### src/rtl/dtb_pkg.sv
// Shared debug trace buffer types: trigger configuration, trigger status,
// default values and the write-controller FSM state encoding.
package dtb_pkg;

    localparam int TRB_DEPTH  = 32;
    localparam int TRB_WIDTH  = 32;
    localparam int TRB_ADDR_W = $clog2(TRB_DEPTH);
    localparam int TRB_POS_W  = $clog2(TRB_WIDTH);

    typedef struct packed {
        logic       trg_mode;        // 0: single event, 1: multiple events
        logic [3:0] trg_num_traces;  // extra events captured in mode 1
        logic [1:0] trg_delay;       // post-trigger length in quarters of DEPTH
    } config_t;

    typedef struct packed {
        logic                  trg_event;
        logic [TRB_POS_W-1:0]  event_pos;
        logic [TRB_ADDR_W-1:0] event_addr;
    } status_t;

    localparam config_t CONFIG_DEFAULT = '{trg_mode: 1'b0, trg_num_traces: 4'd0, trg_delay: 2'd3};
    localparam status_t STATUS_DEFAULT = '{trg_event: 1'b0, event_pos: '0, event_addr: '0};

    typedef enum logic [1:0] {
        ST_IDLE  = 2'd0,
        ST_ARMED = 2'd1,
        ST_POST  = 2'd2,
        ST_DONE  = 2'd3
    } trb_wr_state_t;

endpackage

### src/rtl/trb_prio_enc.sv
// Lowest-set-bit priority encoder: index of the least significant 1 in vec_i.
module trb_prio_enc #(
    parameter int WIDTH = 32,
    parameter int IW    = $clog2(WIDTH)
) (
    input  logic [WIDTH-1:0] vec_i,
    output logic [IW-1:0]    idx_o,
    output logic             valid_o
);

    // Scan from the top down so the lowest set bit is the last to win.
    always_comb begin
        idx_o   = '0;
        valid_o = |vec_i;
        for (int i = WIDTH - 1; i >= 0; i--) begin
            if (vec_i[i]) idx_o = IW'(i);
        end
    end

endmodule

### src/rtl/trb_write_ctrl.sv
// Trace buffer write controller: streams valid trace words into a BRAM ring,
// detects a trigger, captures a programmable number of post-trigger words and
// optionally re-arms for further events. Define DTB_EVENT_COUNTER_EN to add a
// saturating trigger event counter output evt_cnt_o.
module trb_write_ctrl
    import dtb_pkg::*;
#(
    parameter int DEPTH = TRB_DEPTH,
    parameter int WIDTH = TRB_WIDTH,
    parameter int AW    = $clog2(DEPTH)
) (
    input  logic             clk,
    input  logic             rst_ni,
    input  config_t          conf_i,
    input  logic             conf_valid_i,
    input  logic             arm_i,
    input  logic             stop_i,
    input  logic             data_valid_i,
    input  logic [WIDTH-1:0] data_i,
    input  logic [WIDTH-1:0] trigger_i,
    output logic             we_o,
    output logic [AW-1:0]    waddr_o,
    output logic [WIDTH-1:0] wdata_o,
    output status_t          status_o,
`ifdef DTB_EVENT_COUNTER_EN
    output logic [7:0]       evt_cnt_o,
`endif
    output logic             busy_o,
    output logic             done_o
);

    localparam int IW = $clog2(WIDTH);

    trb_wr_state_t    state_q, state_d;
    config_t          conf_q, conf_d;
    status_t          status_q, status_d;
    logic [AW-1:0]    ptr_q, ptr_d;
    logic [AW-1:0]    post_q, post_d;
    logic [4:0]       evts_q, evts_d;
    logic             we_q, we_d;
    logic [AW-1:0]    waddr_q, waddr_d;
    logic [WIDTH-1:0] wdata_q, wdata_d;
`ifdef DTB_EVENT_COUNTER_EN
    logic [7:0]       evt_cnt_q, evt_cnt_d;
`endif

    logic          accept, evt_end, trg_vld;
    logic [IW-1:0] trg_idx;
    logic [AW-1:0] p_words;

    trb_prio_enc #(.WIDTH(WIDTH)) u_prio_enc (
        .vec_i   (trigger_i),
        .idx_o   (trg_idx),
        .valid_o (trg_vld)
    );

    // Post-trigger length is a whole number of quarter-buffers, always < DEPTH.
    assign p_words = AW'(conf_q.trg_delay) * AW'(DEPTH / 4);

    // Next-state logic: writes, trigger capture, event sequencing and stop.
    always_comb begin
        state_d  = state_q;
        conf_d   = conf_q;
        status_d = status_q;
        ptr_d    = ptr_q;
        post_d   = post_q;
        evts_d   = evts_q;
        we_d     = 1'b0;
        waddr_d  = waddr_q;
        wdata_d  = wdata_q;
        evt_end  = 1'b0;
`ifdef DTB_EVENT_COUNTER_EN
        evt_cnt_d = evt_cnt_q;
`endif
        accept = data_valid_i && (state_q == ST_ARMED || state_q == ST_POST);
        // An accepted word is always written, even on the cycle stop_i aborts.
        if (accept) begin
            we_d    = 1'b1;
            waddr_d = ptr_q;
            wdata_d = data_i;
            ptr_d   = ptr_q + 1'b1;
        end
        if (stop_i) begin
            state_d = ST_IDLE;
        end else begin
            case (state_q)
                ST_IDLE, ST_DONE: begin
                    if (conf_valid_i) conf_d = conf_i;
                    if (arm_i) begin
                        ptr_d    = '0;
                        status_d = STATUS_DEFAULT;
                        evts_d   = '0;
                        state_d  = ST_ARMED;
`ifdef DTB_EVENT_COUNTER_EN
                        evt_cnt_d = '0;
`endif
                    end
                end
                ST_ARMED: begin
                    if (accept && trg_vld) begin
                        status_d.trg_event  = 1'b1;
                        status_d.event_pos  = TRB_POS_W'(trg_idx);
                        status_d.event_addr = TRB_ADDR_W'(ptr_q);
`ifdef DTB_EVENT_COUNTER_EN
                        if (evt_cnt_q != 8'hff) evt_cnt_d = evt_cnt_q + 8'd1;
`endif
                        if (p_words == '0) begin
                            evt_end = 1'b1;
                        end else begin
                            state_d = ST_POST;
                            post_d  = p_words;
                        end
                    end
                end
                ST_POST: begin
                    if (accept) begin
                        post_d = post_q - 1'b1;
                        if (post_q == AW'(1)) evt_end = 1'b1;
                    end
                end
                default: state_d = ST_IDLE;
            endcase
            // Mode 1 keeps re-arming until trg_num_traces+1 events are captured.
            if (evt_end) begin
                evts_d  = evts_q + 5'd1;
                state_d = (conf_q.trg_mode && (evts_q < {1'b0, conf_q.trg_num_traces}))
                          ? ST_ARMED : ST_DONE;
            end
        end
    end

    // State and output registers; reset aborts any capture at once.
    always_ff @(posedge clk or negedge rst_ni) begin
        if (!rst_ni) begin
            state_q  <= ST_IDLE;
            conf_q   <= CONFIG_DEFAULT;
            status_q <= STATUS_DEFAULT;
            ptr_q    <= '0;
            post_q   <= '0;
            evts_q   <= '0;
            we_q     <= 1'b0;
            waddr_q  <= '0;
            wdata_q  <= '0;
`ifdef DTB_EVENT_COUNTER_EN
            evt_cnt_q <= '0;
`endif
        end else begin
            state_q  <= state_d;
            conf_q   <= conf_d;
            status_q <= status_d;
            ptr_q    <= ptr_d;
            post_q   <= post_d;
            evts_q   <= evts_d;
            we_q     <= we_d;
            waddr_q  <= waddr_d;
            wdata_q  <= wdata_d;
`ifdef DTB_EVENT_COUNTER_EN
            evt_cnt_q <= evt_cnt_d;
`endif
        end
    end

    assign we_o     = we_q;
    assign waddr_o  = waddr_q;
    assign wdata_o  = wdata_q;
    assign status_o = status_q;
    assign busy_o   = (state_q == ST_ARMED) || (state_q == ST_POST);
    assign done_o   = (state_q == ST_DONE);
`ifdef DTB_EVENT_COUNTER_EN
    assign evt_cnt_o = evt_cnt_q;
`endif

endmodule

### config.mk
export PLATFORM = ihp-sg13g2
export DESIGN_NAME = trb_write_ctrl
export DESIGN_NICKNAME = d
export VERILOG_FILES = /design/src/rtl/dtb_pkg.sv /design/src/rtl/trb_prio_enc.sv /design/src/rtl/trb_write_ctrl.sv
export SDC_FILE = /design/constraint.sdc
export NUM_CORES = 1
export LEC_CHECK = 0
export BUFFER_PORTS_ARGS = -buffer_cell sg13g2_buf_4
export CAP_MARGIN = 0
export CORE_MARGIN = 20
export CORE_UTILIZATION = 54
export CTS_CLUSTER_SIZE = 7
export DETAILED_ROUTE_END_ITERATION = 12
export PLACE_DENSITY = 0.9
export SYNTH_ARGS = -nofsm -noshare
export SYNTH_HDL_FRONTEND = slang
export SYNTH_SLANG_ARGS = --single-unit
### constraint.sdc
create_clock -name clk -period 2.51 [get_ports clk]
set_input_delay 0.1255 -clock clk [delete_from_list [all_inputs] [get_ports clk]]
set_output_delay 0.1255 -clock clk [all_outputs]
set_load 0.1 [all_outputs]
==> flow_metrics.tcl, run 1 <==
set metrics [dict create \
    worstHoldStart "data_i[24]" \
    r2r_slack_ns 0.64 \
    antenna_cells 0 \
    syn_area_per_cell_um2 19.01 \
    whs_endpoint "wdata_o[24]" \
    swShare 0.3459 \
    peakVddDrop_mv 4.570 \
    fin_tns_setup_ns 0 \
    drive_gt1_frac 0.2726 \
    vias 3355 \
    maxCapViolCount 0 \
    r2r-end "wdata_o[12]" \
    timing.rr.start "state_q[0]" \
    ys_warn_count 1 \
    synthSimpleGateAreaFrac 0.1670 \
    path_clk_slew_ns 0.03 \
    post_drt_wl_per_cell_um 31.29 \
    synth_comb_area_leader "simple AND/OR/NAND/NOR gates" \
    cts_resized 0 \
    area_growth_pct 45.87 \
    setup-violations-final 0 \
    gr-usage-all-layers 0.1003 \
    gp_congestion 0.5258 \
    cts_tree "built" \
    synth_xor_area_frac 0.01126 \
    syn_nets 416 \
    drt-vias-per-instance 6.179 \
    p_sw_mw 1.569 \
    slew_viol_final 0 \
    criticalPathCategory "flip-flop to flip-flop" \
    antenna_found_initial 0 \
    slew_headroom 0.8549 \
    grt_max_degree 17 \
    whs_path_depth 2 \
    crit_path_frequent_cell "buf_1" \
    io_pins 128 \
    p_per_area_nw_per_um2 482.6 \
    route.detailed.drc 0 \
    skew_ns 0.002574 \
    dieArea_um2 22270 \
    utilization 0.8150 \
    core_area_um2 11530 \
    path_delay_family "buffers and inverters" \
    clockPowerShare 0.180 \
    fillCellCount 388 \
    crit_buf_inv 5 \
    ys.flop_type "dfrbpq_1" \
    hp-class "input port to flip-flop" \
    rr_worst_depth 8 \
    numCtsBuffers 17 \
    cts_setup_buffers 0 \
    p_leak_nw 232.5 \
    clk_path_buf_depth 2 \
    worst_slew_pin_slew_ns 0.3638 \
    stdcell_area_um2 9399 \
    clockRootBuffer "buf_4" \
    first_global_vias 3256 \
    status "finished with violations" \
    drt_wl_total_um 16990 \
    synth_compound_area_frac 0.09347 \
    cp_slowest_cell "buf_1" \
    finish.net_count 615 \
    numPortBuffers 127 \
    grt_remaining_overflow 0 \
    crit_chain "buf_1 -> xor2_1 -> nand2_1 -> inv_2 -> buf_1 -> buf_1 -> buf_1 -> mux2_1" \
    dpl-instance-area_um2 8348 \
    synth_cell_types 31 \
    post-route-period-util 0.7453 \
    rsz0062_at_grt "no" \
    power.internal_mw 2.966 \
    clock_latency_ns 0.33 \
    initial_core_util 0.5587 \
    h-tree-depth 4 \
    dr.pass1.iters 5 \
    hold_violations 0 \
    die_y_um 149.2 \
    grt_pass1_wl_um 24400 \
    power_frac_comb 0.352 \
    muxShareOfSynthArea 0.1380 \
    taps 0 \
    drv_fanout 1 \
    violations "fanout limit" \
    drtIter0Drc 201 \
    netlist_instances 339 \
    required_ns 2.72 \
    worst_ep_arrival_time_ns 2.08 \
    row_count 28 \
    syn_area_um2 6443 \
    register_area_um2 3576 \
    p_seq_frac 0.468 \
    multiInputGateArea_um2 2640 \
    slowest_delay_ns 0.29 \
    fin_crit_ns 1.871 \
    synth_seq_cells 73 \
    drtAntennaViolNets 0 \
    die_w_um 149.2 \
    critPathLaunchType "flip-flop" \
    dp.final_hpwl_um 11800 \
    path_max_fanout 8 \
    worstSetupEndpointType "flip-flop" \
    seq_area_frac_synth 0.5551 \
    fmax_mhz 534.6 \
    cts_sinks 73 \
]
## synth_stat cells (5+ instances only)
master / number / area, um2
o21ai_1: 33 / 299.4
nor3_1: 8 / 72.58
nand2b_1: 10 / 90.72
mux2_1: 49 / 889.1
a22oi_1: 5 / 54.24
nor2b_1: 6 / 54.43
a21oi_1: 18 / 163.3
nor2_1: 24 / 174.2
nand2_1: 23 / 166.9
nor4_1: 10 / 108.9
and2_1: 10 / 90.72
dfrbpq_1: 73 / 3576
or2_1: 8 / 72.58
inv_1: 21 / 114.3
nand3_1: 9 / 81.65
## state kept, by name (all words and copies together), names as in the netlist
| signal | cells |
|---|---|
| conf_q | 7 |
| evts_q | 5 |
| post_q | 5 |
| ptr_q | 5 |
| state_q | 2 |
| status_o | 11 |
| waddr_o | 5 |
| wdata_o | 32 |
| we_o | 1 |
## cell usage in the layout, fill, tap and decap left out
cell type      instances
and4_1                 4
nor3_1                 8
dlygate4sd3_1         38
or2_1                  8
buf_8                 16
a21oi_1               18
and2_1                10
buf_1                 23
nor2b_1                6
inv_2                  1
a221oi_1               4
o21ai_1               33
or3_1                  1
buf_4                128
xnor2_1                1
nand3_1                9
xor2_1                 4
mux2_1                49
a21o_1                 1
inv_1                 28
or4_1                  2
a22oi_1                5
a21o_2                 1
nand2b_1              10
nor2b_2                1
nor4_1                10
nand2_1               23
nand2b_2               1
nand3b_1               2
nor2_1                24
dfrbpq_1              73
nand4_1                1
## worst reg2reg max path: cells and delay by family (launching register included)
family                    cells  stage delay, ns
buffers and inverters         5            0.96
muxes                         1            0.23
and+or+nand+nor               1            0.16
xor gates and xnor gates      1            0.22
DFF                           1            0.18
## power by group through the flow
stage,Combinational [mW],Clock (mW),Sequential [mW]
2_1_floorplan,0.298,0,2.85
3_3_place_gp,1.50,0,2.10
3_5_place_dp,1.52,0,2.11
4_1_cts,1.57,0.799,2.10
5_1_grt,1.65,0.868,2.14
6_report,1.60,0.814,2.12
## through the flow
stage | setup WS [ns] | std cells | hold WS [ns] | power [mW]
after floorplan | 0.5959 | 339 | 0.2069 | 3.151
after global placement | 0.9324 | 481 | 0.2766 | 3.600
after detailed placement | 0.8277 | 481 | 0.2812 | 3.633
after CTS | 0.7910 | 540 | 0.0008612 | 4.472
after global routing | 0.5737 | 543 | 0.01469 | 4.662
final | 0.6393 | 543 | 0.01966 | 4.535
## logic make-up after synthesis
| logic type | count (synthesis) |
|---|---|
| buf+inv | 30 |
| mux | 49 |
| compound gates | 62 |
| simple gates | 120 |
| xor+xnor | 5 |
| flops | 73 |
## per-layer routing
| layer | global-route usage | routed length, um | vias up |
|---|---|---|---|
| Metal3 | 0.1411 | 6669 | 117 |
| Metal1 | - | - | 1655 |
| Metal5 | 0 | 1 | - |
| Metal2 | 0.2760 | 9622 | 1581 |
| Metal4 | 0.001264 | 697 | 2 |
## worst max path at each step
stage                     slack [ns]  cells after the start           to  startpoint
final                           0.64                      8  wdata_o[12]  state_q[0]
after global placement          0.93                      8   wdata_o[0]  state_q[0]
after CTS                       0.79                      8  wdata_o[30]  state_q[0]
after detailed placement        0.83                      8  wdata_o[30]  state_q[0]
after global routing            0.57                      8  wdata_o[12]  state_q[0]
after floorplan                 0.60                      8    evts_q[1]  state_q[0]
## cell type report
type / instances / share of cell area
Multi-Input combinational cell: 236 / 0.2809
Inverter: 22 / 0.01293
Clock buffer: 17 / 0.04170
Clock inverter: 7 / 0.004054
Timing Repair Buffer: 188 / 0.2799
Sequential cell: 73 / 0.3805
## repair_timing
action,in CTS,in global routing
hold buffers,35,3
endpoints found under the setup margin,0,0
endpoints found under the hold margin,37,3
Power figures use the tool's default switching activity.
==> inputs of run 2 (changes only) <==
CORE_UTILIZATION = 47   (was 54)
PLACE_DENSITY = 0.83   (was 0.9)
clock period = 1.59 ns   (was 2.51 ns; I/O delays follow)
==> run 2 against run 1 <==
Against the previous run: the flow still finishes with violations (fanout limit); utilization fell by 9.5 points; total power rose by 57%; global-route usage fell by 1.0 points; sequential share of layout area shrank 0.51 points; critical path depth shrank 2; via count fell by 3.3%; wire length is 4.5% lower; clock-buffer cell count stayed put; non-clock buffer count up 9.
==> flow_metrics.tcl, run 2 (synthesis results as in run 1) <==
set metrics [dict create \
    h-tree-depth 4 \
    crit_buf_inv 2 \
    taps 0 \
    initial_core_util 0.4871 \
    slowest_delay_ns 0.40 \
    vias 3244 \
    p_per_area_nw_per_um2 747.1 \
    skew_ns 0.003495 \
    register_area_um2 3576 \
    drtIter0Drc 142 \
    first_global_vias 3304 \
    gr-usage-all-layers 0.08985 \
    cts_sinks 73 \
    metal4_length_um 308 \
    fmax_mhz 687.0 \
    antenna_found_initial 0 \
    numPortBuffers 127 \
    peakVddDrop_mv 11.24 \
    drt-metal2-wl_um 9186 \
    path_clk_slew_ns 0.03 \
    hp-class "input port to flip-flop" \
    criticalPathCategory "flip-flop to flip-flop" \
    rsz0062_at_grt "no" \
    multiInputGateArea_um2 2644 \
    critPathLaunchType "flip-flop" \
    cts_resized 0 \
    worst_slew_pin_slew_ns 0.3786 \
    row_count 30 \
    path_delay_family "buffers and inverters" \
    fin_crit_ns 1.456 \
    dp.final_hpwl_um 12080 \
    core_area_um2 13230 \
    slew_headroom 0.8490 \
    drtAntennaViolNets 0 \
    worstSetupEndpointType "flip-flop" \
    cts_tree "built" \
    crit_chain "xor2_1 -> nor2_1 -> nand2_2 -> buf_1 -> o21ai_1 -> dlygate4sd3_1" \
    cp_slowest_cell "dlygate4sd3_1" \
    clk_path_buf_depth 2 \
    gp_congestion 0.5383 \
    holdWs_ns 0.04277 \
    maxCapViolCount 0 \
    post_drt_wl_per_cell_um 29.38 \
    slew_viol_final 0 \
    io_pins 128 \
    dr.pass1.iters 4 \
    area_growth_pct 47.85 \
    design_power_total_mw 7.117 \
    route.detailed.drc 0 \
    finish.net_count 624 \
    status "finished with violations" \
    violations "fanout limit" \
    clock_latency_ns 0.32 \
    numCtsBuffers 17 \
    dieArea_um2 24670 \
    worst_ep_arrival_time_ns 1.66 \
    grt_remaining_overflow 0 \
    wl_metal3_um 6699 \
    mostFrequentLayoutCells "129 x buf_4, 73 x dfrbpq_1, 49 x mux2_1, 43 x dlygate4sd3_1, 33 x o21ai_1" \
    clockRootBuffer "buf_4" \
    fillCellCount 534 \
    die_y_um 157.1 \
    largest_reg_flops 32 \
    post-route-period-util 0.9154 \
    grt_max_degree 17 \
    drv_fanout 1 \
    setup-violations-final 0 \
    drt_wl_total_um 16220 \
    grt_pass1_wl_um 24130 \
    hold_violations 0 \
    required_ns 1.80 \
    drive_gt1_frac 0.2772 \
    drt-vias-per-instance 5.877 \
    die_w_um 157.1 \
    p_leak_nw 329.3 \
    antenna_cells 0 \
    path_max_fanout 7 \
    final_common_cell "buf_4" \
]
==> run 2: changes by cell type in the layout (fill, tap and decap cells not counted), sizes merged <==
cell	before	now
dlygate4sd3	38	43
buf	167	171
==> run 2: report_power, final <==
group / internal (mW) / switching, mW
Clock: 0.769 / 0.499
Sequential: 3.11 / 0.221
Combinational: 0.825 / 1.69
Total: 4.71 / 2.41
==> run 2: timing repair <==
| item | CTS | global route |
|---|---|---|
| endpoints found under the hold margin | 45 | 0 |
| endpoints found under the setup margin | 0 | 0 |
| hold buffers | 43 | 0 |
| setup buffers | 0 | 0 |
==> run 2: layout make-up <==
cell class / instances / share of cell area
inverter: 22 / 0.01276
clock inverter: 7 / 0.004000
clock buffer: 17 / 0.04114
timing repair buffer: 197 / 0.2891
sequential: 73 / 0.3754
multi-input combinational: 236 / 0.2775
==> run 2: worst reg2reg max path: stages (launching register included) <==
cell and delay (ns):
dfrbpq_1 0.23, xor2_1 0.16, nor2_1 0.18, nand2_2 0.10, buf_1 0.16, o21ai_1 0.12, dlygate4sd3_1 0.40
==> run 2: path summary, 6_finish.rpt <==
path,startpoint,endpoint,slack (ns),cells past startpoint
min,data_valid_i,status_o[10],0.04,4
max reg2reg,state_q[0],conf_q[1],0.13,6
max,state_q[0],conf_q[1],0.13,6
min reg2reg,status_o[10],status_o[10],0.31,2
max in group asynchronous,rst_ni,conf_q[2],0.72,4
min in group asynchronous,rst_ni,wdata_o[15],0.37,2
==> run 2: metal layers <==
layer	track usage	share of wire	up-vias
Metal5	0	0.0015	-
Metal4	0	0.019	2
Metal3	0.1297	0.41	80
Metal2	0.2432	0.57	1489
Metal1	-	-	1673
==> run 2: stage by stage <==
stage            util  cell area [um2]  cells  setup WS [ns]  setup TNS (ns)
2_1_floorplan       -             6496    339        -0.3149          -9.855
3_3_place_gp   0.6346             8393    485         0.1839               0
3_5_place_dp   0.6346             8393    485         0.1105               0
4_1_cts        0.7202             9526    552         0.1527               0
5_1_grt        0.7202             9526    552        0.04660               0
6_report       0.7202             9526    552         0.1345               0
==> inputs of run 3 (changes only) <==
CORE_UTILIZATION = 35   (was 47)
PLACE_DENSITY = 0.66   (was 0.83)
==> run 3 against run 2 <==
Against the previous run: the run still ends with fanout limit unresolved; die area rose by 25%; maximum frequency fell by 1.5%; sequential share of layout area rose by 0.057 points; worst setup slack got worse by 0.022 ns; critical endpoint is now conf_q[0]; highest routed layer is now Metal4.
==> flow_metrics.tcl, run 3 (synthesis results as in run 1) <==
set metrics [dict create \
    gr-usage-all-layers 0.06717 \
    required_ns 1.80 \
    final_common_cell "buf_4" \
    first_global_vias 3351 \
    io_pins 128 \
    post_drt_wl_per_cell_um 27.75 \
    worstSetupEndpointType "flip-flop" \
    critPathLaunchType "flip-flop" \
    dieArea_um2 30860 \
    vias 3138 \
    maxCapViolCount 0 \
    core_area_um2 17910 \
    status "finished with violations" \
    wl_metal3_um 6792 \
    drtIter0Drc 153 \
    numPortBuffers 127 \
    gp_congestion 0.5534 \
    clock_latency_ns 0.33 \
    finish.net_count 624 \
    clk_path_buf_depth 2 \
    dp.final_hpwl_um 11690 \
    peakVddDrop_mv 6.251 \
    drv_fanout 1 \
    h-tree-depth 4 \
    worst_slew_pin_slew_ns 0.3517 \
    drt_wl_total_um 15320 \
    design_power_total_mw 7.077 \
    drtAntennaViolNets 0 \
    dp_slack_ns 0.1831 \
    clockRootBuffer "buf_4" \
    multiInputGateArea_um2 2647 \
    hold_violations 0 \
    criticalPathCategory "flip-flop to flip-flop" \
    p_per_area_nw_per_um2 744.1 \
    route.detailed.drc 0 \
    row_count 35 \
    setup_ws_ns 0.1127 \
    grt_remaining_overflow 0 \
    numCtsBuffers 17 \
    grt_pass1_wl_um 23250 \
    drt-vias-per-instance 5.685 \
    initial_core_util 0.3598 \
    rsz0062_at_grt "no" \
    slew_viol_final 0 \
    antenna_found_initial 0 \
    setup-violations-final 0 \
    hp-class "input port to flip-flop" \
    fin_crit_ns 1.477 \
    area_growth_pct 47.62 \
    grt_max_degree 17 \
    die_w_um 175.7 \
    skew_ns 0.007049 \
    path_clk_slew_ns 0.03 \
    cts_tree "built" \
    path_max_fanout 7 \
    register_area_um2 3576 \
    slew_headroom 0.8597 \
    metal4_length_um 225 \
    p_leak_nw 611.2 \
    fillCellCount 954 \
    taps 0 \
    dr.pass1.iters 4 \
    die_y_um 175.7 \
    cts_sinks 73 \
    fmax_mhz 676.9 \
    largest_reg_flops 32 \
    cts_setup_buffers 0 \
    mostFrequentLayoutCells "128 x buf_4, 73 x dfrbpq_1, 49 x mux2_1, 42 x dlygate4sd3_1, 33 x o21ai_1" \
    drt-metal2-wl_um 8302 \
    violations "fanout limit" \
    antenna_cells 0 \
    drive_gt1_frac 0.2754 \
    post-route-period-util 0.9291 \
    worst_ep_arrival_time_ns 1.68 \
]
-- run 3: cell count changes in the layout (fill, tap and decap cells not counted) --
| cell | change |
|---|---|
| buf_1 | +3 |
| buf_2 | -1 |
| buf_4 | -1 |
| dlygate4sd3_1 | -1 |
| nor2_1 | -1 |
| nor2_2 | +1 |
-- run 3: per-stage QoR --
| step | area, um2 | setup TNS [ns] | hold slack, ns | utilization | instances |
|---|---|---|---|---|---|
| global route | 9511 | 0 | 0.01776 | 0.5311 | 552 |
| detailed placement | 8392 | 0 | 0.2372 | 0.4686 | 486 |
| finish | 9511 | 0 | 0.03986 | 0.5311 | 552 |
| CTS | 9507 | 0 | 0.02427 | 0.5309 | 552 |
| global placement | 8392 | 0 | 0.2370 | 0.4686 | 486 |
| floorplan | 6496 | -9.855 | 0.1609 | - | 339 |
-- run 3: final cells by class --
cell class,instances,area share
clock buffer,17,0.04121
clock inverter,7,0.004006
inverter,22,0.01278
multi-input combinational,236,0.2783
sequential,73,0.3760
timing repair buffer,197,0.2877
-- run 3: worst max-delay path, stage by stage (launching register included) --
cell           delay, ns
dfrbpq_1            0.21
xor2_1              0.13
buf_1               0.13
nor2_2              0.12
nand2_2             0.09
buf_1               0.16
o21ai_1             0.12
dlygate4sd3_1       0.40
-- run 3: report_power, final --
part,internal (mW),switching (mW)
registers,3.11,0.193
clock network,0.770,0.502
logic,0.824,1.68
total,4.70,2.37
-- run 3: path summary, 6_finish.rpt --
kind | depth (start not counted) | start | to | slack (ns)
min in group asynchronous | 2 | rst_ni | status_o[0] | 0.10
worst max-delay path | 7 | state_q[1] | conf_q[0] | 0.11
worst min register to register | 2 | status_o[10] | status_o[10] | 0.29
max in group asynchronous | 3 | rst_ni | wdata_o[31] | 1.10
worst min-delay path | 4 | arm_i | state_q[1] | 0.04
worst max register to register | 7 | state_q[1] | conf_q[0] | 0.11
-- run 3: routing by layer --
layer,track usage,share of wire
Metal2,0.1704,0.54
Metal3,0.1051,0.44
Metal4,0.001030,0.015
Metal5,0,0
-- run 3: timing repair --
action / 4_1_cts / 5_1_grt
gates resized for setup: 0 / 1
hold endpoints to repair: 40 / 0
endpoints found under the setup margin: 0 / 2
hold buffers: 42 / 0
